`src/rtl/fdiv_pkg.sv`:
```
// Shared definitions for the programmable clock divider: the controller state
// encoding and the smallest ratio that still yields a real clock.
package fdiv_pkg;

    // Controller states: OFF = idle with y low, RUN = dividing,
    // PEND = a new ratio is waiting for the next period boundary.
    typedef enum logic [1:0] {
        OFF  = 2'd0,
        RUN  = 2'd1,
        PEND = 2'd2
    } state_t;

    // A ratio below 2 cannot produce both a high and a low phase.
    localparam int MIN_DIV = 2;

endpackage

```
`src/rtl/fdiv_core.sv`:
```
// Period counter and 50 % duty waveform generator. The controller decides when
// a period starts (restart) and whether the divider keeps running (en). The core
// reports the last cycle of each period (boundary) back to the controller.
module fdiv_core
    import fdiv_pkg::*;
#(
    parameter int W = 16
) (
    input  logic         clk,
    input  logic         rstn,
    input  logic         en,
    input  logic         restart,
    input  logic [W-1:0] active_div,
    output logic         boundary,
    output logic         tick,
    output logic         y
);

    logic [W-1:0] cnt;
    logic [W-1:0] cnt_inc;
    logic [W-1:0] half;
    logic         running;
    logic         p;
    logic         n;

    // The increment is only used off the boundary, where cnt < active_div-1,
    // so it stays within W bits even for the largest ratio.
    assign cnt_inc  = cnt + W'(1);
    assign half     = active_div >> 1;
    // active_div is never below MIN_DIV, so the subtraction cannot wrap.
    assign boundary = running && (cnt == active_div - W'(1));

    // Posedge phase: count through the period, p high for the first floor(D/2) cycles.
    always_ff @(posedge clk or negedge rstn) begin
        if (!rstn) begin
            running <= 1'b0;
            cnt     <= '0;
            p       <= 1'b0;
            tick    <= 1'b0;
        end else if (!en) begin
            running <= 1'b0;
            cnt     <= '0;
            p       <= 1'b0;
            tick    <= 1'b0;
        end else if (restart) begin
            // floor(D/2) >= 1 for any legal ratio, so every period opens high.
            running <= 1'b1;
            cnt     <= '0;
            p       <= 1'b1;
            tick    <= 1'b1;
        end else begin
            cnt     <= cnt_inc;
            p       <= (cnt_inc < half);
            tick    <= 1'b0;
        end
    end

    // Negedge copy of p: stretches the high phase by half a cycle for odd ratios.
    always_ff @(negedge clk or negedge rstn) begin
        if (!rstn) begin
            n <= 1'b0;
        end else begin
            n <= p;
        end
    end

    // Ratio changes only land on a boundary, where p and n are both low, so the
    // odd/even select never switches while y is high.
    assign y = active_div[0] ? (p | n) : p;

endmodule

```
`src/rtl/fdiv_ctrl.sv`:
```
// Run-time programmable clock divider controller. Accepts new ratios over a
// valid/ready port and only applies them at a period boundary so y never glitches.
//
// Handshake: a ratio is transferred on every rising clk edge where cfg_valid
// and cfg_ready are both 1. cfg_ready does not depend on cfg_valid in the same
// cycle. An illegal ratio still completes the transfer and is then dropped,
// reported by cfg_err the following cycle.
module fdiv_ctrl
    import fdiv_pkg::*;
#(
    parameter int W           = 16,
    parameter int DEFAULT_DIV = 4
) (
    input  logic         clk,
    input  logic         rstn,
    input  logic         run,
    input  logic         cfg_valid,
    input  logic [W-1:0] cfg_div,
    output logic         cfg_ready,
    output logic         cfg_err,
    output logic         cfg_done,
    output logic [W-1:0] active_div,
    output logic         tick,
    output logic         y
);

    state_t       state;
    state_t       next_state;
    logic [W-1:0] pend_div;
    logic         boundary;
    logic         hs;
    logic         legal;
    logic         core_en;
    logic         core_restart;

    assign hs    = cfg_valid & cfg_ready;
    assign legal = (cfg_div >= W'(MIN_DIV));

    // Next-state decision, shared by the FSM register and the core controls.
    always_comb begin
        next_state = state;
        case (state)
            OFF: begin
                if (run) next_state = RUN;
            end
            RUN: begin
                // A fresh ratio wins over stopping: it is applied, then run is re-evaluated.
                if (hs && legal)          next_state = PEND;
                else if (boundary && !run) next_state = OFF;
            end
            PEND: begin
                if (boundary) next_state = run ? RUN : OFF;
            end
            default: next_state = OFF;
        endcase
    end

    // Leaving OFF always opens a new period; while running, a new one opens at each boundary.
    assign core_en      = (next_state != OFF);
    assign core_restart = (state == OFF) || boundary;

    // Controller FSM with registered handshake and status outputs.
    always_ff @(posedge clk or negedge rstn) begin
        if (!rstn) begin
            state      <= OFF;
            active_div <= W'(DEFAULT_DIV);
            pend_div   <= W'(DEFAULT_DIV);
            cfg_ready  <= 1'b1;
            cfg_err    <= 1'b0;
            cfg_done   <= 1'b0;
        end else begin
            state     <= next_state;
            cfg_ready <= (next_state != PEND);
            cfg_err   <= hs && !legal;
            cfg_done  <= 1'b0;
            if (state == OFF && hs && legal) begin
                // Nothing is running, so the ratio can take effect immediately.
                active_div <= cfg_div;
                cfg_done   <= 1'b1;
            end
            if (state == RUN && hs && legal) begin
                pend_div <= cfg_div;
            end
            if (state == PEND && boundary) begin
                active_div <= pend_div;
                cfg_done   <= 1'b1;
            end
        end
    end

    fdiv_core #(
        .W (W)
    ) u_core (
        .clk        (clk),
        .rstn       (rstn),
        .en         (core_en),
        .restart    (core_restart),
        .active_div (active_div),
        .boundary   (boundary),
        .tick       (tick),
        .y          (y)
    );

endmodule
```
`config.mk`:
```
export PLATFORM = asap7
export DESIGN_NAME = fdiv_ctrl
export DESIGN_NICKNAME = d
export VERILOG_FILES = /design/src/rtl/fdiv_pkg.sv /design/src/rtl/fdiv_core.sv /design/src/rtl/fdiv_ctrl.sv
export SDC_FILE = /design/constraint.sdc
export NUM_CORES = 1
export LEC_CHECK = 0
export BUFFER_PORTS_ARGS = -buffer_cell BUFx2_ASAP7_75t_R
export CAP_MARGIN = 15
export CORE_MARGIN = 2.5
export CORE_UTILIZATION = 60
export CORNER = BC
export CTS_BUF_LIST = BUFx8_ASAP7_75t_R
export DETAILED_ROUTE_END_ITERATION = 10
export MAX_ROUTING_LAYER = M5
export PLACE_DENSITY = 0.82
export SYNTH_ARGS = -nofsm -noshare
export SYNTH_HDL_FRONTEND = slang
export SYNTH_HIERARCHICAL = 1
export SYNTH_MINIMUM_KEEP_SIZE = 0
export SYNTH_SLANG_ARGS = --single-unit
export TNS_END_PERCENT = 100
```
`constraint.sdc`:
```
# times in ps, capacitances in fF
create_clock -name clk -period 464 [get_ports clk]
set_input_delay 46.4 -clock clk [delete_from_list [all_inputs] [get_ports clk]]
set_output_delay 46.4 -clock clk [all_outputs]
set_load 5 [all_outputs]
```
==> results.toml, run 1 <==
[status]
status = "finished clean"

[synthesis]
synth_cell_types = 36
synth_top_cells_by_count = "DFFASRHQNx1, INVx1, OA21x2"
synthCells = 394
avgSynthCellArea_um2 = 0.139
synth_largest_area_cell = "DFFASRHQNx1"
async_flop_share_pct = 100
synth_area_um2 = 54.9
synthTopCellsByArea = "DFFASRHQNx1, OA21x2, AOI21x1, XOR2x2, NAND2x1"
ys_ff_latch = 57
yosysWarningCount = 33
synth_top_area_share_pct = 39.3
synth_seq_area_share_pct = 39.3
yosysMostFrequentCell = "DFFASRHQNx1"
ys.flop_type = "DFFASRHQNx1"

[detailed_routing]
drc_errors = 0
drt.antenna.violating_nets = 0
wl_per_cell_um = 1.93
viasPerCell = 6.96
first_pass_iters = 4
drt-total-wl_um = 1070
dr_total_vias = 3835
wl_m4_um = 119
wl_m3_um = 529
first_iter_violations = 74
wl_m2_um = 376

[sta]
clock.fmax_mhz = 2380
post-route-period-util_pct = 90.4
tightest_slew_ps = 151
hold_violations = 0
final-max-slew-violation-count = 0
fin_crit_ps = 419
whs_ps = 23.5
setup_viol = 0
relSlewSlack_pct = 52.7
setup_slack_ps = 44.6
skew_ps = 6.93
tns_ps = 0
rsz0062_at_grt = "no"

[clock_network]
cts_resized = 0
cts_setup_buffers = 0
clkTransAtPathRegs_ps = 11
cts_tree = "built"
cts_sinks = 57
cts_root_buf = "BUFx8"
cts_buffers = 9
htree_levels = 3
clockBufferDepth = 2
holdBufCountCts = 0
insertion_delay_ps = 44

[grt]
grt_pass1_vias = 3446
grt_busiest_layer = "M2"
m3_usage_pct = 12.3
grt.overflow.total = 0
m2_usage_pct = 12.9
use_m4_pct = 2.76
grt.total_usage_pct = 7.99
grt_max_degree = 57
grt_first_pass_wirelength_um = 1700

[power]
switchingPower_mw = 0.0875
p_seq_share_pct = 41.7
p_comb_share_pct = 4.5
p_per_area_nw_per_um2 = 5320
internal-power_mw = 0.245
leakage_nw = 39.5
switching_share_pct = 26.3
p_clk_share_pct = 53.7
ir_worst_vdd_mv = 2.40

[setup_path]
cp-end-kind = "register"
path_class = "reg -> reg"
arrival_ps = 451
worst_ep_required_time_ps = 495
critPathMaxStageDelay_ps = 47
crit_path_top_delay_cell = "OR5x1"
path_buf_inv = 2
critPathLaunchType = "register"
critPathMaxFanout = 9
critPathTopFamily = "simple AND/OR/NAND/NOR gates"
crit_chain = "INVx1 -> OR3x2 -> OR5x1 -> OR4x1 -> OR3x1 -> XOR2x2 -> AO21x1 -> AO21x1 -> AND4x1 -> INVx1 -> OA21x2 -> OA22x2 -> NAND2x1 -> NOR2x1"

[floorplanning]
die_height_um = 14.6
die-width_um = 14.6
io_pins = 41
start_util_pct = 63.0
rows = 34
core_area_um2 = 87.2
dieArea_um2 = 212

[placement]
dp.cells = 536
place_ws_ps = 50.9
gpl.final_weighted_congestion = 0.597
port_buffers = 40
hpwlAfterDp_um = 807

[final_layout]
final_nets = 499
seqCellArea_um2 = 21.6
antenna_cells = 0
finalCoreUtilization_pct = 71.6
fill_cells = 464
syn2layout_area_growth_pct = 13.7
final_cell_count_no_fill = 551
multi_input_area_um2 = 29.0
drive_above_1_share_pct = 33.7

[hold_path]
hold_class = "in -> reg"

[run]
drv_cap = 0
==> metal layers <==
metal | vias to the layer above | part of all wire, %
M1 | 1440 | -
M2 | 2113 | 35
M3 | 248 | 50
M4 | 34 | 11
M5 | 0 | 3.8
M6 | 0 | 0
M7 | - | 0
==> layout by cell type, fill, tap and decap left out, types with 2 or more instances in the layout <==
cell type,count
BUFx8,10
OR2x2,12
AND3x1,12
DFFASRHQNx1,57
OAI21x1,9
INVx2,3
AO221x1,3
XNOR2x2,15
OA21x2,42
AOI21x1,33
AOI22x1,3
XOR2x2,19
NOR2x1,11
TIEHIx1,57
AO21x1,15
OA22x2,2
INVx1,47
AND2x2,8
OR3x1,17
OAI22x1,2
AND4x1,5
NAND2x1,28
OR5x1,3
BUFx2,40
OA211x2,3
OR4x1,14
==> area by class of cell <==
cell class	count	area share (%)
clock inverter	6	0.677
tap	68	3.18
tie	57	3.99
sequential	57	34.6
timing repair buffer	42	5.04
multi-input combinational	264	46.4
clock buffer	10	2.80
inverter	47	3.32
==> power by group through the flow <==
stage | logic [mW] | registers (mW) | clock network (mW)
final | 0.0150 | 0.139 | 0.179
after global routing | 0.0160 | 0.139 | 0.186
after CTS | 0.0149 | 0.139 | 0.179
after detailed placement | 0.0149 | 0.142 | 0.00118
after global placement | 0.0148 | 0.142 | 0.00118
after floorplan | 0.00483 | 0.142 | 0.00118
==> path summary, 6_finish.rpt <==
kind,slack [ps],cells after the start,to,start
min in group asynchronous,31,2,u_core/cnt[3],rstn
min reg2reg,40,1,active_div[10],pend_div[10]
min,23,2,pend_div[6],cfg_div[6]
max,45,14,u_core/cnt[11],active_div[1]
max reg2reg,45,14,u_core/cnt[11],active_div[1]
max in group asynchronous,228,1,u_core/n,rstn
==> flip-flops by register name (all words and copies together), names as in the netlist <==
name / cells
active_div: 16
cfg_done: 1
cfg_err: 1
cfg_ready: 1
pend_div: 16
state: 2
u_core/cnt: 16
u_core/n: 1
u_core/p: 1
u_core/running: 1
u_core/tick: 1
==> per-stage QoR <==
step | instance area [µm²] | total power, mW
final | 62.4 | 0.332
after detailed placement | 60.3 | 0.158
after global routing | 62.4 | 0.341
after global placement | 60.3 | 0.158
after CTS | 62.4 | 0.333
after floorplan | 57.3 | 0.148
==> cell families after synthesis <==
logic type      Yosys count  share of synthesized area, %
buf+inv                  71                          7.75
fa+ha+maj                 1                         0.239
flops                    57                          39.3
compound gates          115                          23.4
other cells               2                         0.159
xor+xnor                 35                          10.2
simple gates            113                          18.9
Note: power is estimated with default switching activity, not from simulation.
==> run 2, diff against run 1 <==
--- a/config.mk
+++ b/config.mk
@@ -7,6 +7,7 @@
 export LEC_CHECK = 0
 export BUFFER_PORTS_ARGS = -buffer_cell BUFx2_ASAP7_75t_R
 export CAP_MARGIN = 15
+export CORE_ASPECT_RATIO = 0.5
 export CORE_MARGIN = 2.5
 export CORE_UTILIZATION = 60
 export CORNER = BC
==> run 2 against run 1 <==
Against the previous run: clock power shrank 3%; critical path depth is the same; sequential power is essentially flat; critical path type unchanged; highest routed layer unchanged.
==> results.toml, run 2 (same netlist as run 1, synthesis figures left out) <==
[status]
status = "finished clean"

[floorplanning]
core_area_um2 = 87.1
die-width_um = 18.5
rows = 24
io_pins = 41
dieArea_um2 = 218
die_height_um = 11.8
start_util_pct = 63.0

[clock_network]
cts_sinks = 57
insertion_delay_ps = 45
clkTransAtPathRegs_ps = 11
holdBufCountCts = 0
cts_resized = 0
cts_setup_buffers = 0
cts_buffers = 9
htree_levels = 3
cts_tree = "built"
clockBufferDepth = 2
cts_root_buf = "BUFx8"

[sta]
clock.fmax_mhz = 2330
relSlewSlack_pct = 47.9
rsz0062_at_grt = "no"
setup_slack_ps = 34.9
fin_crit_ps = 429
tns_ps = 0
hold_violations = 0
tightest_slew_ps = 167
final-max-slew-violation-count = 0
skew_ps = 5.92
setup_viol = 0
post-route-period-util_pct = 92.5

[power]
leakage_nw = 39.5
switchingPower_mw = 0.0912
p_comb_share_pct = 4.6
p_per_area_nw_per_um2 = 5290
ir_worst_vdd_mv = 2.07
p_clk_share_pct = 53.0
p_seq_share_pct = 42.4
switching_share_pct = 27.8
internal-power_mw = 0.236

[final_layout]
stdcell_area_um2 = 61.9
final_nets = 500
drive_above_1_share_pct = 33.6
syn2layout_area_growth_pct = 12.6
layout_common_cells = "DFFASRHQNx1, TIEHIx1, INVx1, OA21x2, BUFx2"
top_regs = "active_div x16, pend_div x16, u_core/cnt x16"
antenna_cells = 0

[setup_path]
critPathMaxFanout = 19
cp-end-kind = "register"
crit_path_top_delay_cell = "OR5x1"
critPathLaunchType = "register"
crit_chain = "INVx1 -> OR3x2 -> OR5x1 -> OR4x1 -> OR3x1 -> XOR2x2 -> AO21x1 -> AO21x1 -> AND4x1 -> AND3x1 -> BUFx6f -> AOI21x1 -> OA21x2 -> AOI21x1"
critPathMaxStageDelay_ps = 45
worst_ep_required_time_ps = 490
path_class = "reg -> reg"
arrival_ps = 455

[run]
drv_cap = 0

[detailed_routing]
drt.antenna.violating_nets = 0
first_iter_violations = 79
wl_m4_um = 138
viasPerCell = 7.31
drc_errors = 0
wl_m2_um = 414
wl_m3_um = 507
drt-total-wl_um = 1100
dr_total_vias = 3894
first_pass_iters = 3
wl_per_cell_um = 2.06

[grt]
grt_first_pass_wirelength_um = 1740
grt_pass1_vias = 3443
grt.overflow.total = 0
grt_max_degree = 57
grt.total_usage_pct = 8.08

[placement]
place_ws_ps = 45.4
post_dp_cell_area_um2 = 59.8
port_buffers = 40
hpwlAfterDp_um = 822
gpl.final_weighted_congestion = 0.613

[hold_path]
hold_class = "in -> reg"
run 2: layout make-up:
| cell class | count | area (µm²) |
|---|---|---|
| Clock buffer | 9 | 1.57 |
| Tie cell | 57 | 2.49 |
| Clock inverter | 8 | 0.510 |
| Sequential cell | 57 | 21.6 |
| Fill cell | 465 | 25.3 |
| Inverter | 47 | 2.07 |
| Tap cell | 48 | 1.40 |
| Timing Repair Buffer | 43 | 3.24 |
| Multi-Input combinational cell | 264 | 29.0 |
run 2: final timing paths:
| kind | slack (ps) | cells after the start | to | from |
|---|---|---|---|---|
| setup / recovery | 35 | 14 | active_div[7] | active_div[1] |
| hold / removal | 22 | 2 | pend_div[6] | cfg_div[6] |
| setup reg to reg | 35 | 14 | active_div[7] | active_div[1] |
| hold reg to reg | 40 | 1 | active_div[4] | pend_div[4] |
| max in group asynchronous | 228 | 1 | u_core/n | rstn |
| min in group asynchronous | 32 | 2 | u_core/cnt[8] | rstn |
run 2: power groups by stage:
stage | registers [mW] | logic, mW | clock network [mW]
3_5_place_dp | 0.142 | 0.0149 | 0.00118
5_1_grt | 0.139 | 0.0162 | 0.180
4_1_cts | 0.139 | 0.0150 | 0.174
3_3_place_gp | 0.142 | 0.0149 | 0.00118
2_1_floorplan | 0.142 | 0.00483 | 0.00118
6_report | 0.139 | 0.0151 | 0.174
run 2: per-layer routing:
layer  part of all wire [%]  global-route usage, %
M2                       38                   14.2
M3                       46                   11.4
M4                       13                   2.92
M5                      3.5                   1.80
M6                        0                      -
M7                        0                      -
run 2: worst max-delay path, delay by kind of cell (launching register included):
family | cells | cell delay (ps)
DFF | 1 | 44
AOI/OAI and AO/OA | 5 | 65
and+or+nand+nor | 6 | 218
xor gates and xnor gates | 1 | 27
buffers and inverters | 2 | 50
run 2: through the flow:
stage	instances	total power [mW]	util [%]	hold WS, ps
floorplan	449	0.148	-	20.6
global placement	517	0.158	68.7	40.4
detailed placement	517	0.158	68.7	40.0
CTS	533	0.327	71.0	21.6
global route	533	0.335	71.0	20.7
finish	533	0.327	71.0	22.0
==> run 3, diff against run 2 <==
--- a/config.mk
+++ b/config.mk
@@ -11,7 +11,7 @@
 export CORE_MARGIN = 2.5
 export CORE_UTILIZATION = 60
 export CORNER = BC
-export CTS_BUF_LIST = BUFx8_ASAP7_75t_R
+export CTS_BUF_LIST = BUFx4_ASAP7_75t_R
 export DETAILED_ROUTE_END_ITERATION = 10
 export MAX_ROUTING_LAYER = M5
 export PLACE_DENSITY = 0.82
==> run 3 against run 2 <==
Against the previous run: via count shrank 0.92%; die area is the same; total power down 11%; non-clock buffer count stayed put; critical path depth stayed put; first-iteration DRC count is 11% higher; setup slack better by 1.1 ps; sequential cell count is the same; register-to-register slack is essentially flat; core utilization is 0.62 points lower; wire length down 1.3%.
==> results.toml, run 3 (same netlist as run 1, synthesis figures left out) <==
[status]
status = "finished clean"

[hold_path]
hold_class = "in -> reg"
holdPathStages = 2
min_delay_worst_endpoint = "pend_div[6]"
holdCritStartpoint = "cfg_div[6]"

[clock_network]
clockBufferDepth = 2
cts_sinks = 57
cts_root_buf = "BUFx4"
cts_tree = "built"
clkTransAtPathRegs_ps = 15
cts_buffers = 9
htree_levels = 3
holdBufCountCts = 0
insertion_delay_ps = 51
cts_setup_buffers = 0
cts_resized = 0

[floorplanning]
die_height_um = 11.8
die-width_um = 18.5
dieArea_um2 = 218
core_area_um2 = 87.1
start_util_pct = 63.0
io_pins = 41
rows = 24

[final_layout]
top_regs = "active_div x16, pend_div x16, u_core/cnt x16"
antenna_cells = 0
syn2layout_area_growth_pct = 11.7
final_nets = 500
layout_common_cells = "DFFASRHQNx1, TIEHIx1, INVx1, OA21x2, BUFx2"
drive_above_1_share_pct = 34.0
final_cell_count_no_fill = 533

[setup_path]
r2r_end = "active_div[7]"
critPathMaxFanout = 19
rr_worst_depth = 14
reg2reg_slack_ps = 36
critPathLaunchType = "register"
cp-end-kind = "register"
arrival_ps = 460
path_class = "reg -> reg"
worst_ep_required_time_ps = 496
r2r_start = "active_div[1]"

[sta]
tightest_slew_ps = 184
clock.fmax_mhz = 2340
fin_crit_ps = 428
setup_slack_ps = 36.0
rsz0062_at_grt = "no"
setup_viol = 0
tns_ps = 0
hold_violations = 0
post-route-period-util_pct = 92.2
final-max-slew-violation-count = 0
relSlewSlack_pct = 42.6
whs_ps = 15.8
skew_ps = 6.14

[grt]
grt.total_usage_pct = 8.00
grt_first_pass_wirelength_um = 1740
grt_pass1_vias = 3461
grt.overflow.total = 0
grt_max_degree = 57

[power]
leakage_nw = 38.9
ir_worst_vdd_mv = 1.79
p_per_area_nw_per_um2 = 4740

[placement]
dp.cells = 517
gpl.final_weighted_congestion = 0.613
port_buffers = 40
hpwlAfterDp_um = 822
place_ws_ps = 45.4

[detailed_routing]
top_layer = "M5"
wl_per_cell_um = 2.03
wl_m4_um = 134
first_iter_violations = 88
wl_m3_um = 502
drt.antenna.violating_nets = 0
dr_total_vias = 3858
drt-total-wl_um = 1080
viasPerCell = 7.24
drc_errors = 0
wl_m2_um = 411
first_pass_iters = 2

[run]
drv_cap = 0
-- run 3: cell count changes in the layout (fill, tap and decap cells not counted), sizes merged --
| cell | before | now |
|---|---|---|
| BUF | 52 | 54 |
| INV | 55 | 53 |
-- run 3: power breakdown --
group | total, mW | switching [mW] | leakage (nW) | internal, mW
Sequential | 0.138 | 0 | 6.83 | 0.138
Clock | 0.137 | 0.0753 | 1.11 | 0.0621
Combinational | 0.0151 | 0.0117 | 30.9 | 0.00339
Total | 0.291 | 0.0870 | 38.9 | 0.204
-- run 3: worst max path at each step --
| stage | from | end | slack [ps] |
|---|---|---|---|
| after floorplan | active_div[1] | active_div[10] | 61 |
| after global placement | active_div[1] | active_div[5] | 53 |
| after detailed placement | active_div[1] | active_div[5] | 45 |
| after CTS | active_div[1] | active_div[5] | 42 |
| after global routing | active_div[1] | active_div[7] | 27 |
| final | active_div[1] | active_div[7] | 36 |
-- run 3: final cells by class --
type	count	area (µm²)
sequential	57	21.6
inverter	47	2.07
multi-input combinational	264	29.0
timing repair buffer	43	3.24
tie	57	2.49
tap	48	1.40
clock inverter	6	0.423
fill	468	25.8
clock buffer	11	1.12
-- run 3: layer usage --
metal  vias up  track usage [%]
M7           -                -
M6           0                -
M5           0             1.57
M4          38             2.78
M3         245             11.3
M2        2131             14.3
M1        1444                -
-- run 3: worst max-delay path: stages, from the launching register on --
cell	delay, ps
DFFASRHQNx1	44
INVx1	23
OR3x2	37
OR5x1	45
OR4x1	34
OR3x1	28
XOR2x2	27
AO21x1	13
AO21x1	14
AND4x1	33
AND3x1	41
BUFx6f	28
AOI21x1	11
OA21x2	18
AOI21x1	9
-- run 3: stage by stage --
step,cell area (µm²),utilization [%],power (mW)
2_1_floorplan,57.3,-,0.148
3_3_place_gp,59.8,68.7,0.158
3_5_place_dp,59.8,68.7,0.158
4_1_cts,61.3,70.4,0.290
5_1_grt,61.3,70.4,0.297
6_report,61.3,70.4,0.291
